--- src/rtl/seq_bit_serializer_pkg.sv ---
// Shared types and defaults for the bit serializer.
// Holds the FSM state encoding and the default word width and idle level.
package seq_pkg;

  typedef enum logic [1:0] {
    IDLE   = 2'd0,
    SHIFT  = 2'd1,
    PARITY = 2'd2
  } state_t;

  localparam int   DEFAULT_WIDTH      = 8;
  localparam logic DEFAULT_IDLE_LEVEL = 1'b0;

endpackage

--- src/rtl/seq_ser_bit_cnt.sv ---
// Loadable down-counter for the serializer.
// The count saturates at zero, and tc flags the final bit of a word.
module seq_ser_bit_cnt
  import seq_pkg::*;
#(
  parameter int WIDTH = DEFAULT_WIDTH,
  localparam int CW   = $clog2(WIDTH + 1)
) (
  input  logic clk,
  input  logic rst,
  input  logic load,
  input  logic dec,
  output logic tc
);

  logic [CW-1:0] count;

  // The count starts at WIDTH-1 so that zero marks the last bit; it holds at zero rather than wrapping.
  always_ff @(posedge clk) begin
    if (rst) begin
      count <= '0;
    end else if (load) begin
      count <= CW'(WIDTH - 1);
    end else if (dec && (count != '0)) begin
      count <= count - CW'(1);
    end
  end

  assign tc = (count == '0);

endmodule

--- src/rtl/seq_bit_serializer.sv ---
// Parallel-to-serial converter feeding a downstream sequence detector.
// Define SEQ_SER_PARITY_EN to append an even-parity bit to every frame.
module seq_bit_serializer
  import seq_pkg::*;
#(
  parameter int   WIDTH      = DEFAULT_WIDTH,
  parameter int   MSB_FIRST  = 1,
  parameter logic IDLE_LEVEL = DEFAULT_IDLE_LEVEL
) (
  input  logic             clk,
  input  logic             rst,
  input  logic [WIDTH-1:0] data_in,
  input  logic             load,
  output logic             ready,
  output logic             in_bit,
  output logic             bit_valid,
  output logic             done
);

  state_t           state;
  state_t           next_state;
  logic [WIDTH-1:0] shift_reg;
  logic             accept;
  logic             last_bit;
  logic             cur_bit;
  logic             data_bit;
  logic             shifting;

  assign accept   = load && ready;
  assign shifting = (state == SHIFT);
  assign cur_bit  = (MSB_FIRST != 0) ? shift_reg[WIDTH-1] : shift_reg[0];

  seq_ser_bit_cnt #(
    .WIDTH(WIDTH)
  ) u_cnt (
    .clk (clk),
    .rst (rst),
    .load(accept),
    .dec (shifting),
    .tc  (last_bit)
  );

  always_ff @(posedge clk) begin
    if (rst) begin
      state <= IDLE;
    end else begin
      state <= next_state;
    end
  end

  // The word is captured at accept so later changes on data_in cannot disturb the frame.
  always_ff @(posedge clk) begin
    if (rst) begin
      shift_reg <= '0;
    end else if (accept) begin
      shift_reg <= data_in;
    end else if (shifting) begin
      shift_reg <= (MSB_FIRST != 0) ? {shift_reg[WIDTH-2:0], 1'b0}
                                    : {1'b0, shift_reg[WIDTH-1:1]};
    end
  end

`ifdef SEQ_SER_PARITY_EN
  logic parity_bit;

  always_ff @(posedge clk) begin
    if (rst) begin
      parity_bit <= 1'b0;
    end else if (accept) begin
      parity_bit <= ^data_in;
    end
  end
`endif

  // ready and done sit on the final cycle of a frame, so a load there chains frames without a gap.
  always_comb begin
    next_state = state;
    ready      = 1'b0;
    done       = 1'b0;
    bit_valid  = 1'b0;
    data_bit   = 1'b0;
    case (state)
      IDLE: begin
        ready = 1'b1;
        if (load) next_state = SHIFT;
      end
      SHIFT: begin
        bit_valid = 1'b1;
        data_bit  = cur_bit;
`ifdef SEQ_SER_PARITY_EN
        if (last_bit) next_state = PARITY;
`else
        if (last_bit) begin
          ready      = 1'b1;
          done       = 1'b1;
          next_state = load ? SHIFT : IDLE;
        end
`endif
      end
`ifdef SEQ_SER_PARITY_EN
      PARITY: begin
        bit_valid  = 1'b1;
        data_bit   = parity_bit;
        ready      = 1'b1;
        done       = 1'b1;
        next_state = load ? SHIFT : IDLE;
      end
`endif
      default: next_state = IDLE;
    endcase
  end

  assign in_bit = bit_valid ? data_bit : IDLE_LEVEL;

endmodule

--- config.mk ---
export PLATFORM = ihp-sg13g2
export DESIGN_NAME = seq_bit_serializer
export DESIGN_NICKNAME = d
export VERILOG_FILES = /design/src/rtl/seq_bit_serializer_pkg.sv /design/src/rtl/seq_ser_bit_cnt.sv /design/src/rtl/seq_bit_serializer.sv
export SDC_FILE = /design/constraint.sdc
export NUM_CORES = 1
export LEC_CHECK = 0
export ABC_AREA = 0
export BUFFER_PORTS_ARGS = -buffer_cell sg13g2_buf_2
export CORE_AREA = 18 18 81 84
export CTS_BUF_LIST = sg13g2_buf_4
export DETAILED_ROUTE_END_ITERATION = 16
export DIE_AREA = 0 0 99 102
export GPL_TIMING_DRIVEN = 0
export MAX_ROUTING_LAYER = Metal4
export SYNTH_ARGS = -nofsm -noshare
export SYNTH_HDL_FRONTEND = slang
export SYNTH_HIERARCHICAL = 1
export SYNTH_SLANG_ARGS = --single-unit
--- constraint.sdc ---
create_clock -name clk -period 1.32 [get_ports clk]
set_clock_uncertainty 0.2 [all_clocks]
set_input_delay 0.198 -clock clk [delete_from_list [all_inputs] [get_ports clk]]
set_output_delay 0.198 -clock clk [all_outputs]
set_load 0.01 [all_outputs]
; After elaboration in Yosys (flattened, before gate mapping)
; Cells that the tools add are included.
[totals]
ff_bits = 14
input_bits = 11
output_inout_bits = 4
wordCells = 31
[op_classes]
n_addsub = 1
n_eq_ne = 3
muxes = 14
reduce_logical = 9
[ops]
columns = cell, count
row1 = 2-to-1 mux 8 bit, 2
row2 = 2-to-1 mux 1 bit, 6
row3 = 2-to-1 mux 3 bit, 2
row4 = logical NOT 4 bit, 1
row5 = 2-to-1 mux 2 bit, 2
row6 = "inequality test 2 bit, second input constant", 2
row7 = one-hot mux 2 bit (2 select lines), 1
row8 = nonzero test 2 bit, 2
row9 = nonzero test 4 bit, 1
row10 = "subtractor 4 x 1 -> 4 bit, second input constant", 1
row11 = "== test 2 x 1 -> 1 bit, second input constant", 1
row12 = logical AND 1 bit, 2
row13 = logical NOT 2 bit, 1
row14 = one-hot mux 1 bit (2 select lines), 1
row15 = AND reduction 2 bit, 1
row16 = OR reduction 2 bit, 1

; Longest topological paths before layout
; Gate-level depths: netlist of run 1.
[logic_depth]
word_depth = 5
depth_mapped = 7
ltp_nobuf = 6

; Cells and area by module
; Netlist of run 1, hierarchy kept.
[by_module_without_submodules]
columns = mod, instances, cells_per_inst, area_each_um2, seq_area_each_um2
row1 = seq_bit_serializer, 1, 59, 948.9, 440.9
row2 = seq_ser_bit_cnt, 1, 24, 382.8, 196.0

; Worst setup path before layout of run 1
; Ideal clock, no wire load.
[synth_path]
kind = register -> register
startpoint = register u_cnt.count[2]
endpoint = register u_cnt.count[2]
setup_time_ns = 0.138
arrival_time_ns = 0.890
required_ns = 0.982
setup_slack_ns = 0.092
stages_incl_launch_ff = 8
path_buffers = 1
synth_period_minus_slack_ns = 1.228
cell_sequence = dfrbpq_1 -> or4_1 -> inv_1 -> nor2b_1 -> buf_4 -> nor2_1 -> nor2_1 -> a221oi_1
[synth_via]
elab_chain_cells = 5
word_cells_on_any_way = 10
cone_classes = add/sub (1) / mux (4) / reduce/logical (5)
[synth_lines]
columns = item, line
row1 = from (decl), seq_ser_bit_cnt.sv:16  ; logic [CW-1:0] count;
row2 = from (signal assigned), seq_ser_bit_cnt.sv:23  ; count <= CW'(WIDTH - 1);
row3 = from (signal assigned), seq_ser_bit_cnt.sv:25  ; count <= count - CW'(1);
row4 = logical NOT 4 bit (*), seq_ser_bit_cnt.sv:29  ; assign tc = (count == '0);
row5 = via last_bit, seq_bit_serializer.sv:24  ; logic last_bit;
row6 = 2-to-1 mux 1 bit (*), seq_bit_serializer.sv:93  ; if (last_bit) begin
row7 = one-hot mux 1 bit (2 select lines) (*), seq_bit_serializer.sv:82  ; case (state)
row8 = logical AND 1 bit (*), seq_bit_serializer.sv:29  ; assign accept = load && ready;
row9 = via accept, seq_bit_serializer.sv:23  ; logic accept;
row10 = 2-to-1 mux 3 bit or nonzero test 2 bit (tied branches), n/a
; Mark *: on every way through the listed nets, which the timed path passes. The rest lies on a longest branch. The select of a mux whose other input is x is not followed.
; A chain may end at the register's enable or synchronous reset.

; Worst setup path in the final report of run 1
[layout_path]
startpoint = register u_cnt.count[0]
endpoint = register u_cnt.count[2]
; The elaborated chain is that of the path after synthesis.

==> summary.md, run 1 <==
| Metric | Value |
|---|---|
| Htree depth | 1 |
| Max_slew headroom | 92.9% |
| CTS tree | done |
| Residual DRC count | 0 |
| Die H | 102 µm |
| Slowest cell on crit path | or4_1 |
| Vias per inst | 5.55 |
| Max reg flops | 8 |
| First-pass GRT wire length | 4.58 mm |
| Final setup viols | 0 |
| Buf/Inv on CP | 2 |
| Nets | 140 |
| Fin crit period | 1290 ps |
| WL per Instance | 21.4 µm |
| RSZ-0062 raised after global routing | yes |
| Fin. Hold Viols | 0 |
| CTS Buffer Depth | 2 |
| Hold slack | 1.14 ps |
| Share of layout cells above drive strength 1 | 24.2% |
| Synth Instances | 83 |
| Delay-heaviest family, CP | simple AND/OR/NAND/NOR gates |
| Tap cell count | 0 |
| Ant diodes | 0 |
| Worst skew pair latency | 180 ps |
| Dpl hpwl | 1.95 mm |
| Initial core utilization | 33.2% |
| GR Overflow Total | 0 |
| GPL Wtd Cong | 0.620 |
| Max-fanout violation count | 0 |
| Final Total Pwr | 0.000913 W |
| Pre-antenna DRT Iters | 4 |
| Netlist cell types | 22 |
| Cell Rows | 17 |
| Worst slew pin tran | 178 ps |
| Largest net degree at the start of global routing | 9 |
| Clk pin slew, worst setup/hold paths | 50 ps |
| Antenna violations before repair | 0 |
| Drt total wl | 2.74 mm |
| CTS root buf | buf_4 |
| Final Core Density | 43.7% |
| Hold Path Class | input pin to register |
| Req. time, crit path | 1160 ps |
| Yosys top cell area share | 47.8% |
| Final period util | 97.6% |
| Worst-path fanout max | 5 |
| Die X | 99 µm |
| Status | finished clean |
| Reg2reg setup slack | 30 ps |
| PwrDens | 522 nW/µm² |
| Arr. time, crit path | 1130 ps |
| F_max | 776 MHz |
| Total CTS buffers | 3 |
| Synthesized cell area | 1330 µm² |
| Detail Route Antenna Nets | 0 |
| Vias in the first global route | 771 |
| Setup TNS | 0 ps |
| Post-CTS Hold Fix Bufs | 0 |
| GRT Util Overall | 5.80% |
| Critical path type | register to register |
| Slowest stage delay, CP | 220 ps |
| DR iter-0 viols | 77 |
| Layout area overhead | 31.5% |
| Core area | 4010 µm² |
| Register area share after synthesis | 47.8% |
| Top cells by area, synth | dfrbpq_1, a221oi_1, a21oi_1 |
| VDD IR max | 4860 µV |
| Syn avg cell area | 16.0 µm² |
| Die area | 10,100 µm² |
| CP endpoint kind | register |
| Pleak | 148 nW |
| Final number of max-transition violations | 0 |
| Placed Instances | 114 |
| Port bufs | 13 |
| Flops & latches, synth | 13 |
| Critical path, cell by cell | or4_1 -> inv_2 -> nor2b_2 -> buf_1 -> nor2_2 -> nor2_1 -> a221oi_1 |
| Routed vias | 711 |
| Max-cap violations | 0 |
| # IOs | 15 |
| Synth area leader | dfrbpq_1 |
| Startpoint types | register |
| Non-Filler Instances | 128 |
| Count of clock tree sinks | 13 |
| Yosys warns | 4 |
==> where the power goes <==
part | switching [W] | internal, W
clock network | 0.0000894 | 0.0000863
logic | 0.0000765 | 0.0000756
registers | 0.0000140 | 0.000571
==> area by class of cell <==
type                    count  area, µm²
flip-flops and latches     13        644
clock buffers               3       43.5
clock inverters             1       5.44
tie cells                  13       94.3
fillers                   257       2260
plain buffers               2       47.2
inverters                  12       79.8
repair buffers             31        288
multi-input cells          53        548
==> cell families after synthesis <==
kind of cell	count (synthesis)	synth area share, %
other	2	1.09
and+or+nand+nor	25	17.8
AOI/OAI and AO/OA	28	22.8
buffers and inverters	15	10.5
DFF	13	47.8
==> routing by layer <==
layer   share of wire [%]  vias up  routed length (µm)  GRT usage (%)
Metal1                  -      378                   -              -
Metal2                 53      318                1460           10.3
Metal3                 44       15                1200           6.54
Metal4                3.0        0                  83          0.376
Metal5                  0        -                   0              -
==> metrics by stage <==
| stage | instance area (µm²) | worst slack (ps) |
|---|---|---|
| finish | 1750 | 31.6 |
| global route | 1750 | -32.6 |
| CTS | 1810 | -1.93 |
| detailed placement | 1580 | -272 |
| global placement | 1530 | -15.2 |
| floorplan | 1410 | 91.6 |
==> cell usage after synthesis (all sizes together) <==
master	count
nand3	1
nor4	1
nand3b	2
a221oi	8
nor2	4
nor3	1
inv	12
dfrbpq	13
o21ai	7
or4	1
a21oi	13
buf	3
nand2b	1
tiehi	2
and2	9
nand2	2
nor2b	3
==> tightest hold or removal path, delay by kind of cell <==
family,cells,cell delay (ps)
buffers and inverters,1,60
AOI/OAI and AO/OA,1,50
and+or+nand+nor,1,40
==> placed cells by master (no fill, tap or decap) <==
| cell type | instances |
|---|---|
| nor2b_2 | 2 |
| nor3_1 | 1 |
| and2_1 | 9 |
| tiehi | 13 |
| buf_2 | 14 |
| inv_8 | 1 |
| buf_1 | 16 |
| nand2b_1 | 1 |
| buf_16 | 1 |
| a221oi_1 | 8 |
| a21oi_2 | 1 |
| dfrbpq_2 | 4 |
| o21ai_1 | 7 |
| buf_4 | 3 |
| a21oi_1 | 12 |
| dfrbpq_1 | 9 |
| nor4_1 | 1 |
| nand2_1 | 2 |
| inv_1 | 11 |
| nor2b_1 | 1 |
| inv_2 | 1 |
| nand3_1 | 1 |
| nor2_2 | 2 |
| or4_1 | 1 |
| nand3b_1 | 2 |
| buf_8 | 2 |
| nor2_1 | 2 |
==> worst paths after layout <==
check / from / endpoint / depth (start not counted)
max: u_cnt/count[0] / u_cnt/count[2] / 7
min: data_in[0] / shift_reg[0] / 3
max reg2reg: u_cnt/count[0] / u_cnt/count[2] / 7
min reg2reg: u_cnt/count[3] / u_cnt/count[3] / 2
==> what timing repair did <==
action                                  CTS  global route
gates resized for setup                  15             2
pin swaps                                 1             3
endpoints found under the setup margin   14             9
setup buffers                             9             4
Power figures use the tool's default switching activity.
==> run 2: changes to the inputs <==
- SYNTH_HIERARCHICAL: 1 -> unset
==> summary.md, run 2 <==
| Metric | Value |
|---|---|
| Metal4 Resource Use GR | 0% |
| Final Total Pwr | 0.000959 W |
| VDD IR max | 2340 µV |
| CP endpoint kind | register |
| CTS Buffer Depth | 2 |
| Netlist cell types | 21 |
| # IOs | 15 |
| Buf/Inv on CP | 1 |
| GPL Wtd Cong | 0.559 |
| Setup ws final | 48.0 ps |
| Arr. time, crit path | 1110 ps |
| Max_slew headroom | 83.4% |
| WL per Instance | 23.2 µm |
| Slowest cell on crit path | nor4_2 |
| Most frequent cell after synthesis | nor2_1 |
| Ant diodes | 0 |
| PwrDens | 486 nW/µm² |
| Cell Rows | 17 |
| Pleak | 137 nW |
| Yosys warns | 1 |
| Detail Route Antenna Nets | 0 |
| Hold slack | 58.0 ps |
| Worst slew pin tran | 416 ps |
| Slowest stage delay, CP | 360 ps |
| Syn avg cell area | 15.9 µm² |
| Fin. Hold Viols | 0 |
| Register area share after synthesis | 41.3% |
| Share of layout cells above drive strength 1 | 25.0% |
| Dpl hpwl | 2.37 mm |
| Synthesized cell area | 1540 µm² |
| Largest net degree at the start of global routing | 9 |
| Vias per inst | 6.01 |
| Max-cap violations | 0 |
| Req. time, crit path | 1160 ps |
| Post-synth top flop | dfrbpq_1 |
| Fin crit period | 1270 ps |
| Synth area leader | dfrbpq_1 |
| Critical path, cell by cell | buf_1 -> nor4_2 -> nor3_1 -> nor4_2 |
| Core area | 4010 µm² |
| GR peak layer | Metal2 |
| Psw | 0.000203 W |
| Status | finished clean |
| Final period util | 96.4% |
| GRT Util Overall | 6.21% |
| Share of total power in combinational logic | 20.2% |
| Commonest cells post-synth | nor2_1, dfrbpq_1, nor3_1 |
| Sw frac | 21.2% |
| RSZ-0062 raised after global routing | yes |
| Total CTS buffers | 3 |
| Routed vias | 841 |
| Yosys top cell area share | 41.3% |
| Place WS | -9.64 ps |
| CP most frequent cell | nor4_2 |
| Port bufs | 13 |
| F_max | 786 MHz |
| Die X | 99 µm |
| Final setup viols | 0 |
| Vias in the first global route | 803 |
| Layout area overhead | 28.0% |
| Drt total wl | 3.25 mm |
| Most frequent cells in the layout | buf_2, nor2_1, buf_1, tiehi, nor3_1 |
| DR iter-0 viols | 45 |
| Placed Instances | 128 |
| Startpoint types | register |
| Worst skew pair latency | 170 ps |
| Tap cell count | 0 |
| Nets | 152 |
| Flops & latches, synth | 13 |
| Count of clock tree sinks | 13 |
| Htree depth | 1 |
| Antenna violations before repair | 0 |
| Metal3 Use GR | 6.69% |
| Commonest non-fill, non-tap cell in the layout | buf_2 |
| Die area | 10,100 µm² |
| Part of the power in registers | 61.9% |
| First-pass GRT wire length | 5.03 mm |
| Residual DRC count | 0 |
| GR Overflow Total | 0 |
| Initial core utilization | 38.4% |
| Non-Filler Instances | 140 |
| Die H | 102 µm |
| Synth Instances | 97 |
| CTS tree | done |
| Clk pin slew, worst setup/hold paths | 50 ps |
| Worst-path fanout max | 8 |
| Fillers | 243 |
| Hold Path Class | input pin to register |
| Pre-antenna DRT Iters | 4 |
| Max reg flops | 8 |
| Internal cell power | 0.000756 W |
| Clk pwr share | 17.9% |
| Max-fanout violation count | 0 |
| Final Core Density | 49.2% |
| CTS root buf | buf_4 |
| Top cells by area, synth | dfrbpq_1, nor4_2, mux2_1 |
| GR Metal2 Demand/Resource | 11.8% |
| Final number of max-transition violations | 0 |
| Critical path type | register to register |
| Delay-heaviest family, CP | simple AND/OR/NAND/NOR gates |
## run 2: changes by cell type after synthesis, sizes merged, moves of 4 or more
cell    previous run  this run
a21oi             13         2
a221oi             8         4
and2               9         2
inv               12         4
mux2               0         7
nor2               4        14
nor3               1        12
nor4               1         9
or2                0         4
## run 2: path summary, 6_finish.rpt
kind	from	to	slack, ps	cells past startpoint
hold reg to reg	u_cnt.count[3]	u_cnt.count[2]	150	2
setup / recovery	u_cnt.count[1]	shift_reg[7]	50	4
setup reg to reg	u_cnt.count[1]	shift_reg[7]	50	4
hold / removal	load	u_cnt.count[2]	60	3
## run 2: power groups by stage
stage          sequential (W)  combinational, W  clock [W]
6_report             0.000594          0.000193   0.000172
5_1_grt              0.000596          0.000213   0.000192
4_1_cts              0.000594          0.000178   0.000177
3_5_place_dp         0.000599          0.000163          0
3_3_place_gp         0.000598          0.000152          0
2_1_floorplan        0.000595          0.000114          0
## run 2: kinds of logic after synthesis
| group | synth area share, % |
|---|---|
| DFF | 41.3 |
| buffers and inverters | 4.83 |
| and+or+nand+nor | 33.2 |
| xor gates and xnor gates | 0.942 |
| muxes | 8.25 |
| AOI/OAI and AO/OA | 11.0 |
| other | 0.471 |
## run 2: per-layer routing
| layer | up-vias | wire length, µm |
|---|---|---|
| Metal1 | 436 | - |
| Metal2 | 375 | 1750 |
| Metal3 | 30 | 1340 |
| Metal4 | 0 | 164 |
| Metal5 | - | 0 |
## run 2: worst min-delay path, stage by stage
cell and delay, ps:
buf_1 70, nor2_1 60, a221oi_1 70
## run 2: final cells by class
class / instances / area (µm²) / share of cell area (%)
inverters: 4 / 27.2 / 1.38
tie cells: 13 / 94.3 / 4.78
clock buffers: 3 / 43.5 / 2.21
clock inverters: 1 / 5.44 / 0.276
plain buffers: 5 / 56.2 / 2.85
repair buffers: 28 / 276 / 14.0
flip-flops and latches: 13 / 644 / 32.7
multi-input cells: 73 / 826 / 41.9
## run 2: repair_timing
action,CTS,global route
resized for setup,12,4
setup buffers,0,8
cloned,0,0
hold buffers,1,0
endpoints found under the hold margin,5,0
pin swaps,1,1
endpoints found under the setup margin,3,3
## run 2: through the flow
step / setup TNS, ps / instance area [µm²]
3_5_place_dp: -9.68 / 1790
4_1_cts: 0 / 1900
3_3_place_gp: 0 / 1750
6_report: 0 / 1970
5_1_grt: -206 / 1970
2_1_floorplan: 0 / 1630
==> run 3: changes to the inputs <==
- CELL_PAD_IN_SITES_DETAIL_PLACEMENT: unset -> 1
- CELL_PAD_IN_SITES_GLOBAL_PLACEMENT: unset -> 1
- PLACE_DENSITY_LB_ADDON: unset -> 0.1
- RECOVER_POWER: unset -> 100
==> summary.md, run 3 (synthesized netlist as in run 2, its figures left out) <==
| Metric | Value |
|---|---|
| # IOs | 15 |
| Final Core Density | 48.1% |
| Pre-antenna DRT Iters | 4 |
| Vias in the first global route | 878 |
| Die X | 99 µm |
| Most frequent cells in the layout | buf_1, nor2_1, buf_2, tiehi, nor3_1 |
| Worst skew pair latency | 170 ps |
| CP endpoint kind | output port |
| VDD IR max | 3560 µV |
| Max reg flops | 8 |
| Vias per inst | 5.63 |
| WL per Instance | 23.9 µm |
| Cell Rows | 17 |
| Core area | 4010 µm² |
| Place WS | -38.1 ps |
| Metal2 wire length | 1.87 mm |
| Dpl hpwl | 2.46 mm |
| Antenna violations before repair | 0 |
| DR top layer | Metal3 |
| Residual DRC count | 0 |
| Slowest cell on crit path | or4_1 |
| DR iter-0 viols | 33 |
| Worst-path fanout max | 8 |
| Count of clock tree sinks | 13 |
| Largest net degree at the start of global routing | 9 |
| Metal3 wire length | 1.43 mm |
| CP most frequent cell | buf_2 |
| Htree depth | 1 |
| CTS tree | done |
| Max_slew headroom | 91.4% |
| Nets | 150 |
| Layout area overhead | 25.1% |
| Ant diodes | 0 |
| Hold slack | 73.4 ps |
| Initial core utilization | 38.4% |
| F_max | 788 MHz |
| Clk pin slew, worst setup/hold paths | 50 ps |
| Slowest stage delay, CP | 200 ps |
| Worst slew pin tran | 216 ps |
| Share of layout cells above drive strength 1 | 22.5% |
| Tap cell count | 0 |
| Commonest non-fill, non-tap cell in the layout | buf_1 |
| Buf/Inv on CP | 3 |
| Final setup viols | 0 |
| Worst reg-to-reg path cell count | 5 |
| Drt total wl | 3.30 mm |
| Metal4 Routed Length | 0 µm |
| Hold Path Class | input pin to register |
| Max-fanout violation count | 0 |
| Crit. path cell count | 5 |
| Worst hold path depth | 3 |
| CTS root buf | buf_4 |
| First-pass GRT wire length | 5.39 mm |
| Delay-heaviest family, CP | buffers and inverters |
| GR Overflow Total | 0 |
| Req. time, crit path | 920 ps |
| Final number of max-transition violations | 0 |
| Die area | 10,100 µm² |
| Fin. Hold Viols | 0 |
| Max-cap violations | 0 |
| Detail Route Antenna Nets | 0 |
| Arr. time, crit path | 870 ps |
| Die H | 102 µm |
| RSZ-0062 raised after global routing | no |
| Critical path, cell by cell | or4_1 -> buf_2 -> buf_8 -> nor2_2 -> buf_2 |
| PwrDens | 496 nW/µm² |
| Total CTS buffers | 3 |
| Routed vias | 777 |
| CTS Buffer Depth | 2 |
| Critical path type | register to output port |
| Startpoint types | register |
| Final period util | 96.2% |
| Setup ws final | 50.3 ps |
| GPL Wtd Cong | 0.559 |
| Port bufs | 13 |
| Pleak | 128 nW |
| Fin crit period | 1270 ps |
| Status | finished clean |
| GRT Util Overall | 6.55% |
[run 3: cell types whose count changed in the layout (fill, tap and decap cells not counted), sizes merged]
| cell | before | now |
|---|---|---|
| buf | 35 | 33 |
[run 3: metrics by stage]
step | std cells | power (W) | instance area, µm² | setup TNS, ps
CTS | 135 | 0.000954 | 1890 | 0
finish | 138 | 0.000957 | 1930 | 0
detailed placement | 128 | 0.000765 | 1790 | -114
global placement | 122 | 0.000754 | 1750 | 0
floorplan | 109 | 0.000708 | 1630 | 0
global route | 138 | 0.00101 | 1930 | 0
[run 3: cell type report]
class                   count  area, µm²
flip-flops and latches     13        644
tie cells                  13       94.3
multi-input cells          73        815
repair buffers             25        234
fillers                   278       2080
clock buffers               3       43.5
inverters                   4       27.2
plain buffers               6       63.5
clock inverters             1       5.44
[run 3: worst paths after layout]
check        slack [ps]           end           start
min                  70  shift_reg[2]      data_in[2]
max reg2reg         150  shift_reg[3]  u_cnt.count[0]
max                  50          done  u_cnt.count[3]
min reg2reg         170  shift_reg[2]    shift_reg[1]
[run 3: per-layer routing]
| layer | track usage [%] | up-vias |
|---|---|---|
| Metal3 | 7.80 | 0 |
| Metal4 | 0 | 0 |
| Metal5 | - | - |
| Metal1 | - | 429 |
| Metal2 | 11.5 | 348 |
[run 3: worst reg2reg max path: stages (launching register included)]
cell,delay [ps]
dfrbpq_2,190
buf_1,120
nor4_2,160
buf_2,170
nand2_1,70
a221oi_1,130
[run 3: repair_timing]
| action | 4_1_cts | 5_1_grt |
|---|---|---|
| hold endpoints to repair | 3 | 0 |
| setup buffers | 2 | 3 |
| hold buffers | 1 | 0 |
| pin swaps | 0 | 1 |
| endpoints found under the setup margin | 1 | 9 |
| gates resized for setup | 8 | 5 |
[run 3: power by group]
| group | internal (W) | switching, W |
|---|---|---|
| clock network | 0.0000864 | 0.0000904 |
| registers | 0.000575 | 0.0000170 |
| logic | 0.0000892 | 0.0000985 |
| total | 0.000751 | 0.000206 |
